`config.mk`:
```
export PLATFORM = asap7
export DESIGN_NAME = hazard_scoreboard_flat
export DESIGN_NICKNAME = d
export VERILOG_FILES = /design/src/rtl/hazard_scoreboard_if.sv /design/src/rtl/hazard_scoreboard.sv /design/src/flat_wrapper.sv
export SDC_FILE = /design/constraint.sdc
export NUM_CORES = 1
export LEC_CHECK = 0
export ABC_AREA = 1
export BUFFER_PORTS_ARGS = -buffer_cell BUFx3_ASAP7_75t_R
export CAP_MARGIN = 20
export CORE_MARGIN = 3
export CORE_UTILIZATION = 45
export CORNER = BC
export DETAILED_ROUTE_END_ITERATION = 10
export GPL_TIMING_DRIVEN = 0
export PLACE_DENSITY = 0.81
export SKIP_CTS_REPAIR_TIMING = 1
export SLEW_MARGIN = 20
export SYNTH_ARGS = -nofsm -noshare
export SYNTH_HDL_FRONTEND = slang
export SYNTH_SLANG_ARGS = --single-unit
```
`constraint.sdc`:
```
# times in ps, capacitances in fF
create_clock -name clk -period 350 [get_ports clk]
set_input_delay 70 -clock clk [delete_from_list [all_inputs] [get_ports clk]]
set_output_delay 70 -clock clk [all_outputs]
set_load 2 [all_outputs]
```
`src/rtl/hazard_scoreboard_if.sv`:
```
// Pipeline-facing bundle for the hazard/forwarding controller: per-stage
// instruction info toward the controller, stall/flush/forward controls and status back.
interface hazard_scoreboard_if #(
  parameter int DATA_WIDTH = 32,
  parameter int MAX_LONG   = 4,
  parameter int CNT_W      = 32
);
  localparam int AW = $clog2(DATA_WIDTH);
  localparam int LW = $clog2(MAX_LONG + 1);

  logic             id_valid;
  logic             id_need_rs1;
  logic             id_need_rs2;
  logic             id_reg_write;
  logic             id_is_long;
  logic [AW-1:0]    id_rs1_addr;
  logic [AW-1:0]    id_rs2_addr;
  logic [AW-1:0]    id_rd_addr;

  logic [AW-1:0]    ex_rs1_addr;
  logic [AW-1:0]    ex_rs2_addr;
  logic [AW-1:0]    ex_rd_addr;
  logic             ex_need_rs1;
  logic             ex_need_rs2;
  logic             ex_reg_write;
  logic             ex_is_load;
  logic             ex_is_csr;
  logic             ex_is_branch;
  logic             ex_is_jump;
  logic             ex_br_taken;
  logic             ex_is_mret;

  logic [AW-1:0]    mem_rd_addr;
  logic [AW-1:0]    wb_rd_addr;
  logic             mem_reg_write;
  logic             wb_reg_write;

  logic             long_done;
  logic [AW-1:0]    long_done_rd;
  logic             mem_stall;
  logic             trap_commit;
  logic             mret_commit;

  logic [1:0]       fwd_a;
  logic [1:0]       fwd_b;
  logic             stall_pc;
  logic             stall_if_id;
  logic             stall_id_ex;
  logic             stall_ex_mem;
  logic             flush_if_id;
  logic             flush_id_ex;
  logic             flush_ex_mem;
  logic             flush_mem_wb;
  logic             pc_sel;
  logic [2:0]       hazard_cause;
  logic [LW-1:0]    long_busy_count;
  logic [CNT_W-1:0] perf_stall_cycles;
  logic [CNT_W-1:0] perf_flushes;

  modport master (
    output id_valid, id_need_rs1, id_need_rs2, id_reg_write, id_is_long,
           id_rs1_addr, id_rs2_addr, id_rd_addr,
           ex_rs1_addr, ex_rs2_addr, ex_rd_addr, ex_need_rs1, ex_need_rs2,
           ex_reg_write, ex_is_load, ex_is_csr, ex_is_branch, ex_is_jump,
           ex_br_taken, ex_is_mret,
           mem_rd_addr, wb_rd_addr, mem_reg_write, wb_reg_write,
           long_done, long_done_rd, mem_stall, trap_commit, mret_commit,
    input  fwd_a, fwd_b, stall_pc, stall_if_id, stall_id_ex, stall_ex_mem,
           flush_if_id, flush_id_ex, flush_ex_mem, flush_mem_wb, pc_sel,
           hazard_cause, long_busy_count, perf_stall_cycles, perf_flushes
  );

  modport slave (
    input  id_valid, id_need_rs1, id_need_rs2, id_reg_write, id_is_long,
           id_rs1_addr, id_rs2_addr, id_rd_addr,
           ex_rs1_addr, ex_rs2_addr, ex_rd_addr, ex_need_rs1, ex_need_rs2,
           ex_reg_write, ex_is_load, ex_is_csr, ex_is_branch, ex_is_jump,
           ex_br_taken, ex_is_mret,
           mem_rd_addr, wb_rd_addr, mem_reg_write, wb_reg_write,
           long_done, long_done_rd, mem_stall, trap_commit, mret_commit,
    output fwd_a, fwd_b, stall_pc, stall_if_id, stall_id_ex, stall_ex_mem,
           flush_if_id, flush_id_ex, flush_ex_mem, flush_mem_wb, pc_sel,
           hazard_cause, long_busy_count, perf_stall_cycles, perf_flushes
  );
endinterface

```
`src/rtl/hazard_scoreboard.sv`:
```
// Hazard/forwarding controller for the 5-stage pipeline: long-op register scoreboard,
// trap/mret flush sequencing around cache misses, and saturating stall/flush counters.
module hazard_scoreboard #(
  parameter int DATA_WIDTH = 32,
  parameter int MAX_LONG   = 4,
  parameter int CNT_W      = 32
) (
  input logic          clk,
  input logic          rst,
  hazard_scoreboard_if.slave bus
);
  localparam int AW = $clog2(DATA_WIDTH);
  localparam int LW = $clog2(MAX_LONG + 1);
  localparam logic [LW-1:0]         LONG_FULL = LW'(MAX_LONG);
  localparam logic [LW-1:0]         LONG_ZERO = {LW{1'b0}};
  localparam logic [CNT_W-1:0]      CNT_MAX   = {CNT_W{1'b1}};
  localparam logic [AW-1:0]         REG_ZERO  = {AW{1'b0}};
  localparam logic [DATA_WIDTH-1:0] BIT_ONE   = {{(DATA_WIDTH-1){1'b0}}, 1'b1};

  typedef enum logic [1:0] {
    ST_RUN   = 2'd0,
    ST_DRAIN = 2'd1,
    ST_FLUSH = 2'd2
  } flush_state_e;

  flush_state_e          state_r, state_s;
  logic [DATA_WIDTH-1:0] busy_r, busy_s;
  logic [LW-1:0]         count_r, count_s;
  logic [CNT_W-1:0]      perf_stall_r, perf_flush_r;

  logic                  commit_s, trap_flush_s, mem_hold_s;
  logic                  sb_hazard_s, load_use_s, csr_use_s, branch_s;
  logic                  id_reads_ex_rd_s, issue_s, done_s;
  logic [DATA_WIDTH-1:0] set_mask_s, clr_mask_s;

  function automatic logic [1:0] fwd_select(
    input logic          need,
    input logic [AW-1:0] src,
    input logic          mem_we,
    input logic [AW-1:0] mem_rd,
    input logic          wb_we,
    input logic [AW-1:0] wb_rd
  );
    logic [1:0] sel;
    if (need && mem_we && (mem_rd != REG_ZERO) && (mem_rd == src)) begin
      sel = 2'b10;
    end else if (need && wb_we && (wb_rd != REG_ZERO) && (wb_rd == src)) begin
      sel = 2'b11;
    end else begin
      sel = 2'b00;
    end
    return sel;
  endfunction

  // Hazard condition decode from ID/EX info and the current scoreboard state
  always_comb begin
    commit_s     = bus.trap_commit | bus.mret_commit;
    trap_flush_s = (state_r == ST_FLUSH) ||
                   ((state_r == ST_RUN) && commit_s && !bus.mem_stall);
    mem_hold_s   = bus.mem_stall || (state_r == ST_DRAIN);
    sb_hazard_s  = bus.id_valid && (
                     (bus.id_need_rs1 && (bus.id_rs1_addr != REG_ZERO) && busy_r[bus.id_rs1_addr]) ||
                     (bus.id_need_rs2 && (bus.id_rs2_addr != REG_ZERO) && busy_r[bus.id_rs2_addr]) ||
                     (bus.id_reg_write && busy_r[bus.id_rd_addr]) ||
                     (bus.id_is_long && (count_r == LONG_FULL)));
    id_reads_ex_rd_s = (bus.ex_rd_addr != REG_ZERO) && (
                         (bus.id_need_rs1 && (bus.id_rs1_addr == bus.ex_rd_addr)) ||
                         (bus.id_need_rs2 && (bus.id_rs2_addr == bus.ex_rd_addr)));
    load_use_s   = bus.ex_is_load && id_reads_ex_rd_s;
    csr_use_s    = bus.ex_is_csr && bus.ex_reg_write && id_reads_ex_rd_s;
    branch_s     = (bus.ex_is_branch && bus.ex_br_taken) || bus.ex_is_jump;
  end

  // Priority chain: first matching cause owns every stall/flush/redirect control
  always_comb begin
    bus.stall_pc     = 1'b0;
    bus.stall_if_id  = 1'b0;
    bus.stall_id_ex  = 1'b0;
    bus.stall_ex_mem = 1'b0;
    bus.flush_if_id  = 1'b0;
    bus.flush_id_ex  = 1'b0;
    bus.flush_ex_mem = 1'b0;
    bus.flush_mem_wb = 1'b0;
    bus.pc_sel       = 1'b0;
    bus.hazard_cause = 3'd0;
    if (trap_flush_s) begin
      bus.flush_if_id  = 1'b1;
      bus.flush_id_ex  = 1'b1;
      bus.flush_ex_mem = 1'b1;
      bus.flush_mem_wb = 1'b1;
      bus.hazard_cause = 3'd1;
    end else if (mem_hold_s) begin
      bus.stall_pc     = 1'b1;
      bus.stall_if_id  = 1'b1;
      bus.stall_id_ex  = 1'b1;
      bus.stall_ex_mem = 1'b1;
      bus.flush_mem_wb = bus.mem_stall;
      bus.hazard_cause = 3'd2;
    end else if (sb_hazard_s || load_use_s || csr_use_s) begin
      bus.stall_pc     = 1'b1;
      bus.stall_if_id  = 1'b1;
      bus.flush_id_ex  = 1'b1;
      bus.hazard_cause = sb_hazard_s ? 3'd3 : (load_use_s ? 3'd4 : 3'd5);
    end else if (branch_s) begin
      bus.pc_sel       = 1'b1;
      bus.flush_if_id  = 1'b1;
      bus.flush_id_ex  = 1'b1;
      bus.hazard_cause = 3'd6;
    end else if (bus.ex_is_mret) begin
      bus.flush_if_id  = 1'b1;
      bus.flush_id_ex  = 1'b1;
      bus.hazard_cause = 3'd7;
    end else begin
      bus.hazard_cause = 3'd0;
    end
  end

  assign bus.fwd_a = fwd_select(bus.ex_need_rs1, bus.ex_rs1_addr, bus.mem_reg_write,
                                bus.mem_rd_addr, bus.wb_reg_write, bus.wb_rd_addr);
  assign bus.fwd_b = fwd_select(bus.ex_need_rs2, bus.ex_rs2_addr, bus.mem_reg_write,
                                bus.mem_rd_addr, bus.wb_reg_write, bus.wb_rd_addr);

  // Scoreboard next state; a trap flush wipes it, and issue beats completion on the same rd
  always_comb begin
    issue_s    = bus.id_valid && bus.id_is_long && bus.id_reg_write &&
                 (bus.id_rd_addr != REG_ZERO) && !bus.stall_if_id && !bus.flush_id_ex;
    done_s     = bus.long_done && (count_r != LONG_ZERO);
    set_mask_s = issue_s ? (BIT_ONE << bus.id_rd_addr)   : {DATA_WIDTH{1'b0}};
    clr_mask_s = done_s  ? (BIT_ONE << bus.long_done_rd) : {DATA_WIDTH{1'b0}};
    if (trap_flush_s) begin
      busy_s  = {DATA_WIDTH{1'b0}};
      count_s = LONG_ZERO;
    end else begin
      busy_s = (busy_r & ~clr_mask_s) | set_mask_s;
      case ({issue_s, done_s})
        2'b10:   count_s = count_r + LW'(1);
        2'b01:   count_s = count_r - LW'(1);
        default: count_s = count_r;
      endcase
    end
  end

  // Flush sequencer: a commit during a miss waits in DRAIN, then flushes once
  always_comb begin
    state_s = state_r;
    case (state_r)
      ST_RUN:   state_s = (commit_s && bus.mem_stall) ? ST_DRAIN : ST_RUN;
      ST_DRAIN: state_s = bus.mem_stall ? ST_DRAIN : ST_FLUSH;
      ST_FLUSH: state_s = ST_RUN;
      default:  state_s = ST_RUN;
    endcase
  end

  // State registers and saturating performance counters
  always_ff @(posedge clk) begin
    if (rst) begin
      state_r      <= ST_RUN;
      busy_r       <= {DATA_WIDTH{1'b0}};
      count_r      <= LONG_ZERO;
      perf_stall_r <= {CNT_W{1'b0}};
      perf_flush_r <= {CNT_W{1'b0}};
    end else begin
      state_r <= state_s;
      busy_r  <= busy_s;
      count_r <= count_s;
      if (bus.stall_pc && (perf_stall_r != CNT_MAX)) begin
        perf_stall_r <= perf_stall_r + CNT_W'(1);
      end
      if (bus.flush_id_ex && (perf_flush_r != CNT_MAX)) begin
        perf_flush_r <= perf_flush_r + CNT_W'(1);
      end
    end
  end

  assign bus.long_busy_count   = count_r;
  assign bus.perf_stall_cycles = perf_stall_r;
  assign bus.perf_flushes      = perf_flush_r;
endmodule

```
`src/flat_wrapper.sv`:
```
// flat-port wrapper written by rule: the top's interface ports become plain ports
module hazard_scoreboard_flat 
#(
  parameter int DATA_WIDTH = 32,
  parameter int MAX_LONG   = 4,
  parameter int CNT_W      = 32
)
  (clk, rst, bus_id_valid, bus_id_need_rs1, bus_id_need_rs2, bus_id_reg_write, bus_id_is_long, bus_id_rs1_addr, bus_id_rs2_addr, bus_id_rd_addr, bus_ex_rs1_addr, bus_ex_rs2_addr, bus_ex_rd_addr, bus_ex_need_rs1, bus_ex_need_rs2, bus_ex_reg_write, bus_ex_is_load, bus_ex_is_csr, bus_ex_is_branch, bus_ex_is_jump, bus_ex_br_taken, bus_ex_is_mret, bus_mem_rd_addr, bus_wb_rd_addr, bus_mem_reg_write, bus_wb_reg_write, bus_long_done, bus_long_done_rd, bus_mem_stall, bus_trap_commit, bus_mret_commit, bus_fwd_a, bus_fwd_b, bus_stall_pc, bus_stall_if_id, bus_stall_id_ex, bus_stall_ex_mem, bus_flush_if_id, bus_flush_id_ex, bus_flush_ex_mem, bus_flush_mem_wb, bus_pc_sel, bus_hazard_cause, bus_long_busy_count, bus_perf_stall_cycles, bus_perf_flushes);
  hazard_scoreboard_if #(.DATA_WIDTH(DATA_WIDTH), .MAX_LONG(MAX_LONG), .CNT_W(CNT_W)) bus_i ();
  input logic clk;
  input logic rst;
  input wire logic [$bits(bus_i.id_valid)-1:0] bus_id_valid;
  input wire logic [$bits(bus_i.id_need_rs1)-1:0] bus_id_need_rs1;
  input wire logic [$bits(bus_i.id_need_rs2)-1:0] bus_id_need_rs2;
  input wire logic [$bits(bus_i.id_reg_write)-1:0] bus_id_reg_write;
  input wire logic [$bits(bus_i.id_is_long)-1:0] bus_id_is_long;
  input wire logic [$bits(bus_i.id_rs1_addr)-1:0] bus_id_rs1_addr;
  input wire logic [$bits(bus_i.id_rs2_addr)-1:0] bus_id_rs2_addr;
  input wire logic [$bits(bus_i.id_rd_addr)-1:0] bus_id_rd_addr;
  input wire logic [$bits(bus_i.ex_rs1_addr)-1:0] bus_ex_rs1_addr;
  input wire logic [$bits(bus_i.ex_rs2_addr)-1:0] bus_ex_rs2_addr;
  input wire logic [$bits(bus_i.ex_rd_addr)-1:0] bus_ex_rd_addr;
  input wire logic [$bits(bus_i.ex_need_rs1)-1:0] bus_ex_need_rs1;
  input wire logic [$bits(bus_i.ex_need_rs2)-1:0] bus_ex_need_rs2;
  input wire logic [$bits(bus_i.ex_reg_write)-1:0] bus_ex_reg_write;
  input wire logic [$bits(bus_i.ex_is_load)-1:0] bus_ex_is_load;
  input wire logic [$bits(bus_i.ex_is_csr)-1:0] bus_ex_is_csr;
  input wire logic [$bits(bus_i.ex_is_branch)-1:0] bus_ex_is_branch;
  input wire logic [$bits(bus_i.ex_is_jump)-1:0] bus_ex_is_jump;
  input wire logic [$bits(bus_i.ex_br_taken)-1:0] bus_ex_br_taken;
  input wire logic [$bits(bus_i.ex_is_mret)-1:0] bus_ex_is_mret;
  input wire logic [$bits(bus_i.mem_rd_addr)-1:0] bus_mem_rd_addr;
  input wire logic [$bits(bus_i.wb_rd_addr)-1:0] bus_wb_rd_addr;
  input wire logic [$bits(bus_i.mem_reg_write)-1:0] bus_mem_reg_write;
  input wire logic [$bits(bus_i.wb_reg_write)-1:0] bus_wb_reg_write;
  input wire logic [$bits(bus_i.long_done)-1:0] bus_long_done;
  input wire logic [$bits(bus_i.long_done_rd)-1:0] bus_long_done_rd;
  input wire logic [$bits(bus_i.mem_stall)-1:0] bus_mem_stall;
  input wire logic [$bits(bus_i.trap_commit)-1:0] bus_trap_commit;
  input wire logic [$bits(bus_i.mret_commit)-1:0] bus_mret_commit;
  output wire logic [$bits(bus_i.fwd_a)-1:0] bus_fwd_a;
  output wire logic [$bits(bus_i.fwd_b)-1:0] bus_fwd_b;
  output wire logic [$bits(bus_i.stall_pc)-1:0] bus_stall_pc;
  output wire logic [$bits(bus_i.stall_if_id)-1:0] bus_stall_if_id;
  output wire logic [$bits(bus_i.stall_id_ex)-1:0] bus_stall_id_ex;
  output wire logic [$bits(bus_i.stall_ex_mem)-1:0] bus_stall_ex_mem;
  output wire logic [$bits(bus_i.flush_if_id)-1:0] bus_flush_if_id;
  output wire logic [$bits(bus_i.flush_id_ex)-1:0] bus_flush_id_ex;
  output wire logic [$bits(bus_i.flush_ex_mem)-1:0] bus_flush_ex_mem;
  output wire logic [$bits(bus_i.flush_mem_wb)-1:0] bus_flush_mem_wb;
  output wire logic [$bits(bus_i.pc_sel)-1:0] bus_pc_sel;
  output wire logic [$bits(bus_i.hazard_cause)-1:0] bus_hazard_cause;
  output wire logic [$bits(bus_i.long_busy_count)-1:0] bus_long_busy_count;
  output wire logic [$bits(bus_i.perf_stall_cycles)-1:0] bus_perf_stall_cycles;
  output wire logic [$bits(bus_i.perf_flushes)-1:0] bus_perf_flushes;
  assign bus_i.id_valid = bus_id_valid;
  assign bus_i.id_need_rs1 = bus_id_need_rs1;
  assign bus_i.id_need_rs2 = bus_id_need_rs2;
  assign bus_i.id_reg_write = bus_id_reg_write;
  assign bus_i.id_is_long = bus_id_is_long;
  assign bus_i.id_rs1_addr = bus_id_rs1_addr;
  assign bus_i.id_rs2_addr = bus_id_rs2_addr;
  assign bus_i.id_rd_addr = bus_id_rd_addr;
  assign bus_i.ex_rs1_addr = bus_ex_rs1_addr;
  assign bus_i.ex_rs2_addr = bus_ex_rs2_addr;
  assign bus_i.ex_rd_addr = bus_ex_rd_addr;
  assign bus_i.ex_need_rs1 = bus_ex_need_rs1;
  assign bus_i.ex_need_rs2 = bus_ex_need_rs2;
  assign bus_i.ex_reg_write = bus_ex_reg_write;
  assign bus_i.ex_is_load = bus_ex_is_load;
  assign bus_i.ex_is_csr = bus_ex_is_csr;
  assign bus_i.ex_is_branch = bus_ex_is_branch;
  assign bus_i.ex_is_jump = bus_ex_is_jump;
  assign bus_i.ex_br_taken = bus_ex_br_taken;
  assign bus_i.ex_is_mret = bus_ex_is_mret;
  assign bus_i.mem_rd_addr = bus_mem_rd_addr;
  assign bus_i.wb_rd_addr = bus_wb_rd_addr;
  assign bus_i.mem_reg_write = bus_mem_reg_write;
  assign bus_i.wb_reg_write = bus_wb_reg_write;
  assign bus_i.long_done = bus_long_done;
  assign bus_i.long_done_rd = bus_long_done_rd;
  assign bus_i.mem_stall = bus_mem_stall;
  assign bus_i.trap_commit = bus_trap_commit;
  assign bus_i.mret_commit = bus_mret_commit;
  assign bus_fwd_a = bus_i.fwd_a;
  assign bus_fwd_b = bus_i.fwd_b;
  assign bus_stall_pc = bus_i.stall_pc;
  assign bus_stall_if_id = bus_i.stall_if_id;
  assign bus_stall_id_ex = bus_i.stall_id_ex;
  assign bus_stall_ex_mem = bus_i.stall_ex_mem;
  assign bus_flush_if_id = bus_i.flush_if_id;
  assign bus_flush_id_ex = bus_i.flush_id_ex;
  assign bus_flush_ex_mem = bus_i.flush_ex_mem;
  assign bus_flush_mem_wb = bus_i.flush_mem_wb;
  assign bus_pc_sel = bus_i.pc_sel;
  assign bus_hazard_cause = bus_i.hazard_cause;
  assign bus_long_busy_count = bus_i.long_busy_count;
  assign bus_perf_stall_cycles = bus_i.perf_stall_cycles;
  assign bus_perf_flushes = bus_i.perf_flushes;
  hazard_scoreboard #(.DATA_WIDTH(DATA_WIDTH), .MAX_LONG(MAX_LONG), .CNT_W(CNT_W)) u_core (.clk(clk), .rst(rst), .bus(bus_i));
endmodule
```
Word-level counts from Yosys, hierarchy flattened
Index checks and enable logic that the tools add are counted.
{ "op_classes": {"n_eq_ne": 13, "shifts": 2, "mux": 43, "add_sub_neg": 4, "reduce_logical": 59, "order_cmp": 3, "n_bitwise": 4} }
{ "op_table": {"columns": ["op", "n"], "rows": [
  ["$add 32x1->32 const B", 2],
  ["$mux 32", 2],
  ["$ne 32x32->1 const B", 2],
  ["$shl 1x5->32 const A", 2],
  ["$logic_and 1x1->1", 37],
  ["$and 32x32->32", 1],
  ["$not 32->32", 1],
  ["$or 32x32->32", 1],
  ["$eq 5x5->1", 6],
  ["$reduce_bool 5->1", 6],
  ["$mux 1", 25],
  ["$lt 5x6->1 const B", 3],
  ["$mux 3", 6],
  ["$bmux 1 s5", 3],
  ["$mux 2", 5],
  ["$logic_or 1x1->1", 9],
  ["$pmux 3 s2", 1],
  ["$eq 2x1->1 const B", 2],
  ["$eq 2x2->1 const B", 2],
  ["$pmux 2 s2", 1],
  ["$add 3x1->3 const B", 1],
  ["$eq 3x3->1 const B", 1],
  ["$logic_not 1->1", 3],
  ["$reduce_bool 3->1", 1],
  ["other kinds (5)", 5]
]} }
{ "totals": {"reg_bits": 101, "out_inout_bits": 83} }

Longest topological paths before layout
Gate-level depths: netlist (run 1).
{ "logic_depth": {"word_depth": 17, "depth_mapped": 19, "depth_no_buf": 16} }

Least setup slack after synthesis (run 1)
OpenSTA, ideal clock, no wires.
{ "synth_path": {"path_type": "input -> output", "from": "input port bus_id_rs2_addr[2]", "to": "output port bus_stall_pc", "path_buffers": 3, "path_slack_ps": -1.2, "path_stages": 10, "t_required_ps": 280.0, "t_arrival_ps": 281.2, "cell_sequence": "BUFx2 -> XOR2x2 -> OR5x1 -> AO21x1 -> AOI21x1 -> INVx1 -> NAND2x1 -> AO21x2 -> BUFx2 -> BUFx2"} }
{ "synth_between": {"elab_chain_len": 12} }
{ "synth_rtl": {"columns": ["element", "line_no", "rtl"], "rows": [
  ["start: declaration", "flat_wrapper.sv:18", "input wire logic [$bits(bus_i.id_rs2_addr)-1:0] bus_id_rs2_addr;"],
  ["$bmux 1 s5 / $reduce_bool 5->1 (equally long branches)", "hazard_scoreboard.sv:63", "(bus.id_need_rs2 && (bus.id_rs2_addr != REG_ZERO) && busy_r[bus.id_rs2_addr]) ||"],
  ["$mux 1 (not written as such) / $logic_and 1x1->1 (equally long branches)", "hazard_scoreboard.sv:63", null],
  ["$logic_and 1x1->1", "hazard_scoreboard.sv:63", null],
  ["$logic_or 1x1->1", "hazard_scoreboard.sv:62", "(bus.id_need_rs1 && (bus.id_rs1_addr != REG_ZERO) && busy_r[bus.id_rs1_addr]) ||"],
  ["$logic_or 1x1->1", "hazard_scoreboard.sv:63", null],
  ["$logic_or 1x1->1", "hazard_scoreboard.sv:64", "(bus.id_reg_write && busy_r[bus.id_rd_addr]) ||"],
  ["$logic_and 1x1->1", "hazard_scoreboard.sv:61", "sb_hazard_s = bus.id_valid && ("],
  ["$logic_or 1x1->1", "hazard_scoreboard.sv:99", "end else if (sb_hazard_s || load_use_s || csr_use_s) begin"],
  ["$logic_or 1x1->1 (*)", "hazard_scoreboard.sv:99", null],
  ["$mux 1 (*) (3 in a row)", null, null],
  ["end: declaration", "flat_wrapper.sv:43", "output wire logic [$bits(bus_i.stall_pc)-1:0] bus_stall_pc;"]
]} }
Mark *: on every way between the ends. The rest lies on a longest branch, timed or not. The select of a mux whose other input is x is not followed.

Final worst setup path (run 1)
{ "layout_path": {"from": "input port bus_id_rs2_addr[0]", "to": "output port bus_stall_pc"} }
{ "layout_between": {"elab_chain_len": 12} }
{ "layout_rtl": {"columns": ["element", "line_no", "rtl"], "rows": [
  ["$bmux 1 s5 / $reduce_bool 5->1 (equally long branches)", "hazard_scoreboard.sv:63", null],
  ["$mux 1 (not written as such) / $logic_and 1x1->1 (equally long branches)", "hazard_scoreboard.sv:63", null],
  ["$logic_and 1x1->1", "hazard_scoreboard.sv:63", null],
  ["$logic_or 1x1->1", "hazard_scoreboard.sv:62", null],
  ["$logic_or 1x1->1", "hazard_scoreboard.sv:63", null],
  ["$logic_or 1x1->1", "hazard_scoreboard.sv:64", null],
  ["$logic_and 1x1->1", "hazard_scoreboard.sv:61", null],
  ["$logic_or 1x1->1", "hazard_scoreboard.sv:99", null],
  ["$logic_or 1x1->1 (*)", "hazard_scoreboard.sv:99", null],
  ["$mux 1 (*)", "hazard_scoreboard.sv:99", null],
  ["$mux 1 (*)", "hazard_scoreboard.sv:92", "end else if (mem_hold_s) begin"],
  ["$mux 1 (*)", "hazard_scoreboard.sv:86", "if (trap_flush_s) begin"]
]} }
Marks and branches as above.

==> results of run 1 <==
## cell usage in the layout, fill, tap and decap left out, types with 3 or more instances in the layout
cell type / instances
BUFx3: 164
NOR3x1: 3
OR5x1: 11
BUFx2: 33
NAND3x1: 3
DFFHQNx1: 77
NOR2x1: 93
AOI21x1: 131
AND5x1: 7
INVx2: 8
NAND2x1: 155
XNOR2x2: 9
XOR2x2: 60
AO21x1: 53
INVx1: 146
OR2x2: 5
AOI22x1: 8
BUFx6f: 12
DFFHQNx2: 24
NOR2x2: 9
BUFx4f: 5
BUFx4: 9
AND4x1: 27
BUFx12f: 8
OR4x1: 40
OAI22x1: 6
AND2x2: 42
OA21x2: 27
OAI21x1: 50
OA211x2: 3
AND3x1: 38
NAND2x2: 6
## worst max-delay path, stage by stage
cell	delay, ps
BUFx3	15
INVx5	11
BUFx6f	17
NOR2x1	9
OAI21x1	13
AOI21x1	11
OAI21x1	14
AOI21x1	11
OAI21x1	11
NAND2x1	10
OAI21x1	18
NAND2x1	10
AO21x2	21
BUFx6f	16
BUFx6f	13
BUFx6f	11
## state kept, by name (all words and copies together), names as in the netlist
signal	count
u_core.bus.perf_flushes	32
u_core.state_r	2
u_core.bus.long_busy_count	3
u_core.bus.perf_stall_cycles	32
u_core.busy_r	32
## kinds of logic (layout without fill, tap and decap cells)
kind of cell | count (synthesis) | count (layout) | share of synthesized area [%]
AO/OA/AOI/OAI | 282 | 282 | 24.9
AND/OR/NAND/NOR | 442 | 442 | 32.9
flip-flops | 101 | 101 | 23.3
XOR/XNOR | 69 | 69 | 8.76
buffers and inverters | 216 | 396 | 10.1
## where the power goes
part	total, mW	leakage [nW]	internal, mW	switching [mW]
registers	0.441	17.7	0.437	0.00371
logic	0.269	80.8	0.113	0.155
clock network	0.348	2.22	0.157	0.191
total	1.06	101	0.708	0.350
## cells in the mapped netlist (all sizes together)
master	number	area [sq um]
AO21	54	4.74
AND3	39	3.53
DFFHQN	101	29.5
AND2	43	3.82
OR2	5	0.437
XOR2	60	9.62
OAI22	6	0.875
OA211	3	0.350
AOI21	131	15.3
NOR3	4	0.773
AOI211	1	0.175
NAND2	161	14.4
NOR2	102	9.27
BUF	58	5.60
INV	158	7.17
AOI22	8	1.17
AND5	7	0.816
OA21	27	2.76
XNOR2	9	1.44
AO221	2	0.292
NAND3	3	0.481
OR5	11	1.28
OAI21	50	5.83
OR4	40	4.08
AND4	27	2.76
## metrics by stage
stage	setup slack, ps	cell area (sq um)	hold WS, ps	cells	power (mW)
3_5_place_dp	-38.2	142	44.2	1367	0.710
4_1_cts	-38.4	145	32.7	1383	1.04
5_1_grt	-18.8	149	33.8	1412	1.08
6_report	-8.31	149	35.5	1412	1.06
2_1_floorplan	4.52	126	42.3	1110	0.648
3_3_place_gp	-36.6	142	43.5	1367	0.708
## cell type report
cell class | instances | area, sq um
clock inverter | 5 | 1.33
tap | 122 | 3.56
inverter | 158 | 7.44
timing repair buffer | 164 | 14.8
sequential | 101 | 29.8
multi-input combinational | 793 | 84.4
clock buffer | 11 | 1.79
fill | 1349 | 125
buffer | 58 | 6.34
## per-layer routing
layer | wire length [microns] | track usage (%)
M2 | 1160 | 15.6
M3 | 1550 | 14.8
M4 | 394 | 2.90
M5 | 180 | 2.37
M6 | 1 | 0
M7 | 0 | 0
## path summary, 6_finish.rpt
path	start	endpoint	slack (ps)	cells past startpoint
setup / recovery	bus_id_rs2_addr[0]	bus_stall_pc	-8	16
hold / removal	bus_mem_stall	u_core.state_r[1]	35	3
setup reg to reg	u_core.bus.perf_stall_cycles[0]	u_core.bus.perf_stall_cycles[16]	20	15
hold reg to reg	u_core.state_r[1]	u_core.state_r[1]	45	1
==> results.cfg, run 1 <==
[clock_network]
path_clk_slew_ps = 25
cts-root-buf = BUFx4
clock_latency_ps = 56
clk_path_buf_depth = 2
clkSinkCount = 101
cts_tree = built
numCtsBuffers = 9
cts_max_level = 3

[placed_design]
routabilityCongestion = 0.554
dp_hpwl_microns = 2690
io_buffers = 135

[timing]
hold_violations = 0
finalWorstSetupSlack_ps = -8.31
fmax_mhz = 2790
slew_viol_final = 0
finalCritPeriodShare_pct = 102
setup_viol = 2
tns_ps = -14.3
tightestPinTransition_ps = 63.3
rsz0062_at_grt = yes
slew_headroom_pct = 80.2
fin_skew_ps = 7.25
fin_crit_ps = 358

[global_route]
overflow = 0
grt_start_max_net_pins = 21
grtUsageTotal_pct = 7.34
grt_pass1_vias = 9112
grt_pass1_wl_microns = 4890

[critical_path]
cp_data_arrival_time_ps = 288
timing.critical_path.fanout_max = 9
worst_setup_path_start_kind = input port
cp-end-kind = primary output
worstPathRequired_ps = 280
critPathKind = in -> out

[status]
status = finished with violations
violations = setup timing

[power]
power_leakage_nw = 101
irDropWorstVdd_mv = 6.72
power_density_nw_per_um2 = 7080

[die]
io_pins = 150
num_rows = 61
die-width_microns = 22.8
die_area_sq_um = 518
coreArea_sq_um = 275
die_h_microns = 22.8
start_util_pct = 46.0

[detailed_routing]
wl_per_cell_microns = 2.33
drc = 0
drt_pass1_iterations = 4
vias = 10100
drtIter0Drc = 113
wirelength_microns = 3290
viasPerCell = 7.17
ant_nets = 0

[synth]
synth_nets = 1177
ys_seq_area_share_pct = 23.3
avgSynthCellArea_sq_um = 0.114
synth_cells = 1110
syn_area_sq_um = 126
ys_ff_latch = 101
ys_warn_count = 1
yosysUniqueCellTypes = 39

[job]
maxCapViolations = 0

[finish]
num_antenna_cells = 0
fin_util_pct = 54.4
drive_above_1_share_pct = 34.0
syn2layout_area_growth_pct = 18.3
nNetsFinal = 1352

[min_path]
min_path_type = in -> reg
No activity file was read; power rests on OpenSTA's default activity.
==> run 2: changes to the inputs <==
CORE_UTILIZATION = 53   (was 45)
PLACE_DENSITY = 0.91   (was 0.81)
==> results.cfg, run 2 (synthesis results as in run 1) <==
[status]
status = finished with violations
violations = setup timing

[finish]
drive_above_1_share_pct = 34.8
num_antenna_cells = 0
layout_common_cells = BUFx3 (177), NAND2x1 (156), INVx1 (146)
final_common_cell = BUFx3
syn2layout_area_growth_pct = 18.3
stdcell_count = 1416
nNetsFinal = 1366
design_area_sq_um = 150
n_fill_cell = 1130

[critical_path]
reg2reg_from = u_core.bus.perf_stall_cycles[0]
timing.critical_path.fanout_max = 11
path_common_cell = BUFx6f
r2r-end = u_core.bus.perf_stall_cycles[1]
critPathKind = in -> out
worst-path-buf-inv = 5
cpLargestDelayFamily = compound AO/OA/AOI/OAI gates
cp_slowest_cell = AO21x2
worstPathRequired_ps = 280
cp_data_arrival_time_ps = 290
path_cells = BUFx3 > BUFx6f > NOR2x1 > AND2x2 > NOR3x1 > OAI21x1 > AOI21x1 > OAI21x1 > NAND2x1 > OAI21x1 > NAND2x1 > AO21x2 > BUFx6f > BUFx6f > BUFx6f
cp-end-kind = primary output
r2r_cells = 15
r2r_setup_slack_ps = 24
critical_path.max_stage_delay_ps = 22
worst_setup_path_start_kind = input port

[global_route]
grt_start_max_net_pins = 20
grt_pass1_wl_microns = 4860
grtUsageTotal_pct = 8.13
grt_pass1_vias = 9432
overflow = 0

[power]
power_leakage_nw = 101
power_density_nw_per_um2 = 6650
total_power_mw = 0.994
irDropWorstVdd_mv = 3.32

[placed_design]
dp_hpwl_microns = 2640
postPlaceCellArea_sq_um = 141
routabilityCongestion = 0.558
io_buffers = 135
placed_cells = 1357

[clock_network]
numCtsBuffers = 9
clock_latency_ps = 54
cts_max_level = 3
path_clk_slew_ps = 23
cts-root-buf = BUFx4
clk_path_buf_depth = 2
cts_tree = built
clkSinkCount = 101

[detailed_routing]
drt_pass1_iterations = 4
ant_nets = 0
drc = 0
wl_per_cell_microns = 2.37
drtIter0Drc = 187
m4WireLength_microns = 419
dr_wl_m3_microns = 1690
wl_m2_microns = 1040
wirelength_microns = 3350
viasPerCell = 7.44
vias = 10500

[timing]
fin_skew_ps = 6.46
slew_headroom_pct = 80.6
slew_viol_final = 0
fmax_mhz = 2780
tightestPinTransition_ps = 61.9
setup_viol = 4
rsz0062_at_grt = yes
finalCritPeriodShare_pct = 103
fin_crit_ps = 360
finalWorstSetupSlack_ps = -10.2
hold_violations = 0

[die]
coreArea_sq_um = 233
die_h_microns = 21.4
io_pins = 150
die_area_sq_um = 460
start_util_pct = 54.3
num_rows = 56
die-width_microns = 21.4

[job]
maxCapViolations = 0

[min_path]
min_path_type = in -> reg
hold_depth = 3
hp-start = bus_mem_stall
holdPathEnd = u_core.state_r[1]
## run 2: cell count changes in the layout (fill, tap and decap cells not counted), moves of 2 or more
cell	before	now
INVx3	1	3
BUFx3	164	177
BUFx24	2	0
BUFx12f	8	6
## run 2: cell type report
type / instances / area, sq um / share of cell area, %
multi-input cells: 793 / 84.4 / 56.4
repair buffers: 178 / 15.9 / 10.7
well taps: 112 / 3.27 / 2.18
flip-flops and latches: 101 / 29.8 / 19.9
inverters: 158 / 7.44 / 4.97
plain buffers: 58 / 6.20 / 4.14
clock inverters: 6 / 1.34 / 0.897
clock buffers: 10 / 1.15 / 0.770
## run 2: stage by stage
| step | setup TNS (ps) | setup WS, ps | utilization (%) | hold WS [ps] |
|---|---|---|---|---|
| detailed placement | -306 | -39.5 | 60.8 | 44.7 |
| global route | -64.2 | -17.4 | 64.3 | 33.4 |
| finish | -20.5 | -10.2 | 64.3 | 35.1 |
| global placement | -198 | -37.4 | 60.8 | 43.4 |
| floorplan | 0 | 4.52 | - | 42.3 |
| CTS | -113 | -39.5 | 61.9 | 32.0 |
## run 2: worst max-delay path by stage
stage	cells past startpoint	to	slack (ps)	startpoint
floorplan	10	bus_stall_pc	5	bus_id_rs2_addr[2]
global placement	16	bus_stall_pc	-37	bus_id_rs2_addr[0]
detailed placement	16	bus_stall_pc	-39	bus_id_rs2_addr[0]
CTS	16	bus_stall_pc	-40	bus_id_rs2_addr[0]
global route	15	bus_stall_pc	-17	bus_id_rs1_addr[1]
finish	15	bus_stall_pc	-10	bus_id_rs1_addr[1]
## run 2: power by group
| group | leakage [nW] | internal [mW] | switching (mW) |
|---|---|---|---|
| Sequential | 17.7 | 0.437 | 0.00368 |
| Combinational | 81.8 | 0.115 | 0.157 |
| Clock | 1.54 | 0.101 | 0.181 |
## run 2: per-layer routing
| metal | GRT usage (%) | vias to the layer above | part of all wire (%) |
|---|---|---|---|
| M1 | - | 4032 | - |
| M5 | 2.81 | 6 | 5.7 |
| M4 | 3.23 | 168 | 13 |
| M7 | 0 | - | 0.030 |
| M3 | 17.2 | 734 | 51 |
| M2 | 16.2 | 5598 | 31 |
| M6 | 0 | 2 | 0 |
## run 2: worst reg2reg max path, stage by stage, from the launching register on
cell and delay (ps):
DFFHQNx1 52, NOR2x2 15, AND2x2 18, NAND2x1 12, NOR2x2 17, NAND2x2 11, NOR2x2 14, AND3x4 25
AND2x4 17, AND3x1 25, NAND2x2 19, NAND2x2 30, INVx4 16, BUFx12f 19, AOI21x1 12, OA21x2 17
==> run 3: changes to the inputs <==
CORE_UTILIZATION = 50   (was 53)
PLACE_DENSITY = 0.88   (was 0.91)
==> results.cfg, run 3 (synthesis results as in run 1) <==
[global_route]
grt_pass1_wl_microns = 4790
grtUsageTotal_pct = 7.65
grt_pass1_vias = 9138
overflow = 0
grt_start_max_net_pins = 22

[power]
irDropWorstVdd_mv = 3.03
total_power_mw = 1.00
power_leakage_nw = 100
power_density_nw_per_um2 = 6700

[clock_network]
cts_tree = built
cts_max_level = 3
clk_path_buf_depth = 2
cts-root-buf = BUFx4
numCtsBuffers = 9
clkSinkCount = 101
path_clk_slew_ps = 26
clock_latency_ps = 55

[timing]
fin_skew_ps = 6.85
hold_violations = 0
finalCritPeriodShare_pct = 101
slew_headroom_pct = 80.3
rsz0062_at_grt = yes
slew_viol_final = 0
setup_viol = 2
fin_crit_ps = 355
fmax_mhz = 2820
tightestPinTransition_ps = 63.0
finalWorstSetupSlack_ps = -5.16

[status]
status = finished with violations
violations = setup timing

[detailed_routing]
drc = 0
wirelength_microns = 3270
vias = 10200
drt_pass1_iterations = 4
wl_per_cell_microns = 2.31
viasPerCell = 7.21
ant_nets = 0
drtIter0Drc = 149

[die]
start_util_pct = 51.9
die_h_microns = 21.9
io_pins = 150
die-width_microns = 21.9
num_rows = 57
coreArea_sq_um = 244
die_area_sq_um = 480

[job]
maxCapViolations = 0

[finish]
syn2layout_area_growth_pct = 18.1
drive_above_1_share_pct = 34.3
n_fill_cell = 1180
layout_common_cells = BUFx3 (170), NAND2x1 (156), INVx1 (146)
multiInputGateArea_sq_um = 84.3
final_common_cell = BUFx3
regArea_sq_um = 29.8
nNetsFinal = 1361
num_antenna_cells = 0

[critical_path]
critPathKind = in -> out
cp_data_arrival_time_ps = 285
cp-end-kind = primary output
worstPathRequired_ps = 280
timing.critical_path.fanout_max = 10
worst_setup_path_start_kind = input port

[min_path]
min_path_type = in -> reg

[placed_design]
pre_cts_ws_ps = -41.4
dp_hpwl_microns = 2620
routabilityCongestion = 0.562
io_buffers = 135
-- run 3: cell count changes in the layout (fill, tap and decap cells not counted), sizes merged --
| cell | change |
|---|---|
| INV | +2 |
| BUF | -7 |
-- run 3: final timing paths --
kind | end | startpoint | slack, ps | cells after the start
worst max register to register | u_core.bus.perf_stall_cycles[13] | u_core.bus.perf_stall_cycles[0] | 24 | 15
worst min register to register | u_core.state_r[1] | u_core.state_r[1] | 46 | 1
worst max-delay path | bus_stall_pc | bus_id_rs1_addr[0] | -5 | 16
worst min-delay path | u_core.state_r[1] | bus_mem_stall | 35 | 3
-- run 3: through the flow --
stage | hold slack (ps) | std cells | setup TNS, ps | util, % | instance area [sq um]
after floorplan | 42.3 | 1110 | 0 | - | 126
after global placement | 43.4 | 1359 | -293 | 58.1 | 142
after detailed placement | 44.6 | 1359 | -412 | 58.1 | 142
after CTS | 32.0 | 1375 | -123 | 59.2 | 144
after global routing | 32.6 | 1413 | -47.0 | 61.3 | 149
final | 35.3 | 1413 | -8.39 | 61.3 | 149
-- run 3: where the power goes --
group | internal (mW) | switching, mW
registers | 0.437 | 0.00367
clock network | 0.0892 | 0.197
logic | 0.117 | 0.156
total | 0.643 | 0.356
-- run 3: final cells by class --
type                       count  area share [%]
sequential                   101            20.0
multi-input combinational    793            56.5
inverter                     158            4.87
buffer                        58            4.23
tap                          114            2.23
timing repair inverter         1          0.0391
clock buffer                   9           0.616
timing repair buffer         172            10.4
clock inverter                 7            1.13
-- run 3: routing by layer --
metal / up-vias / wire (microns) / global-route usage [%]
M3: 625 / 1620 / 16.0
M7: - / 0 / 0
M1: 4022 / - / -
M4: 121 / 387 / 3.02
M6: 0 / 0 / 0
M2: 5417 / 1120 / 15.8
M5: 2 / 148 / 2.20
-- run 3: worst max-delay path, stage by stage --
cell and delay, ps:
BUFx12f 13, INVx8 10, BUFx12f 16, NOR2x2 10
OAI21x1 12, AOI21x1 13, OAI21x1 13, AOI21x1 10
OAI21x1 12, NAND2x1 10, OAI21x1 16, NAND2x1 10
AO21x2 22, BUFx6f 16, BUFx6f 12, BUFx6f 11
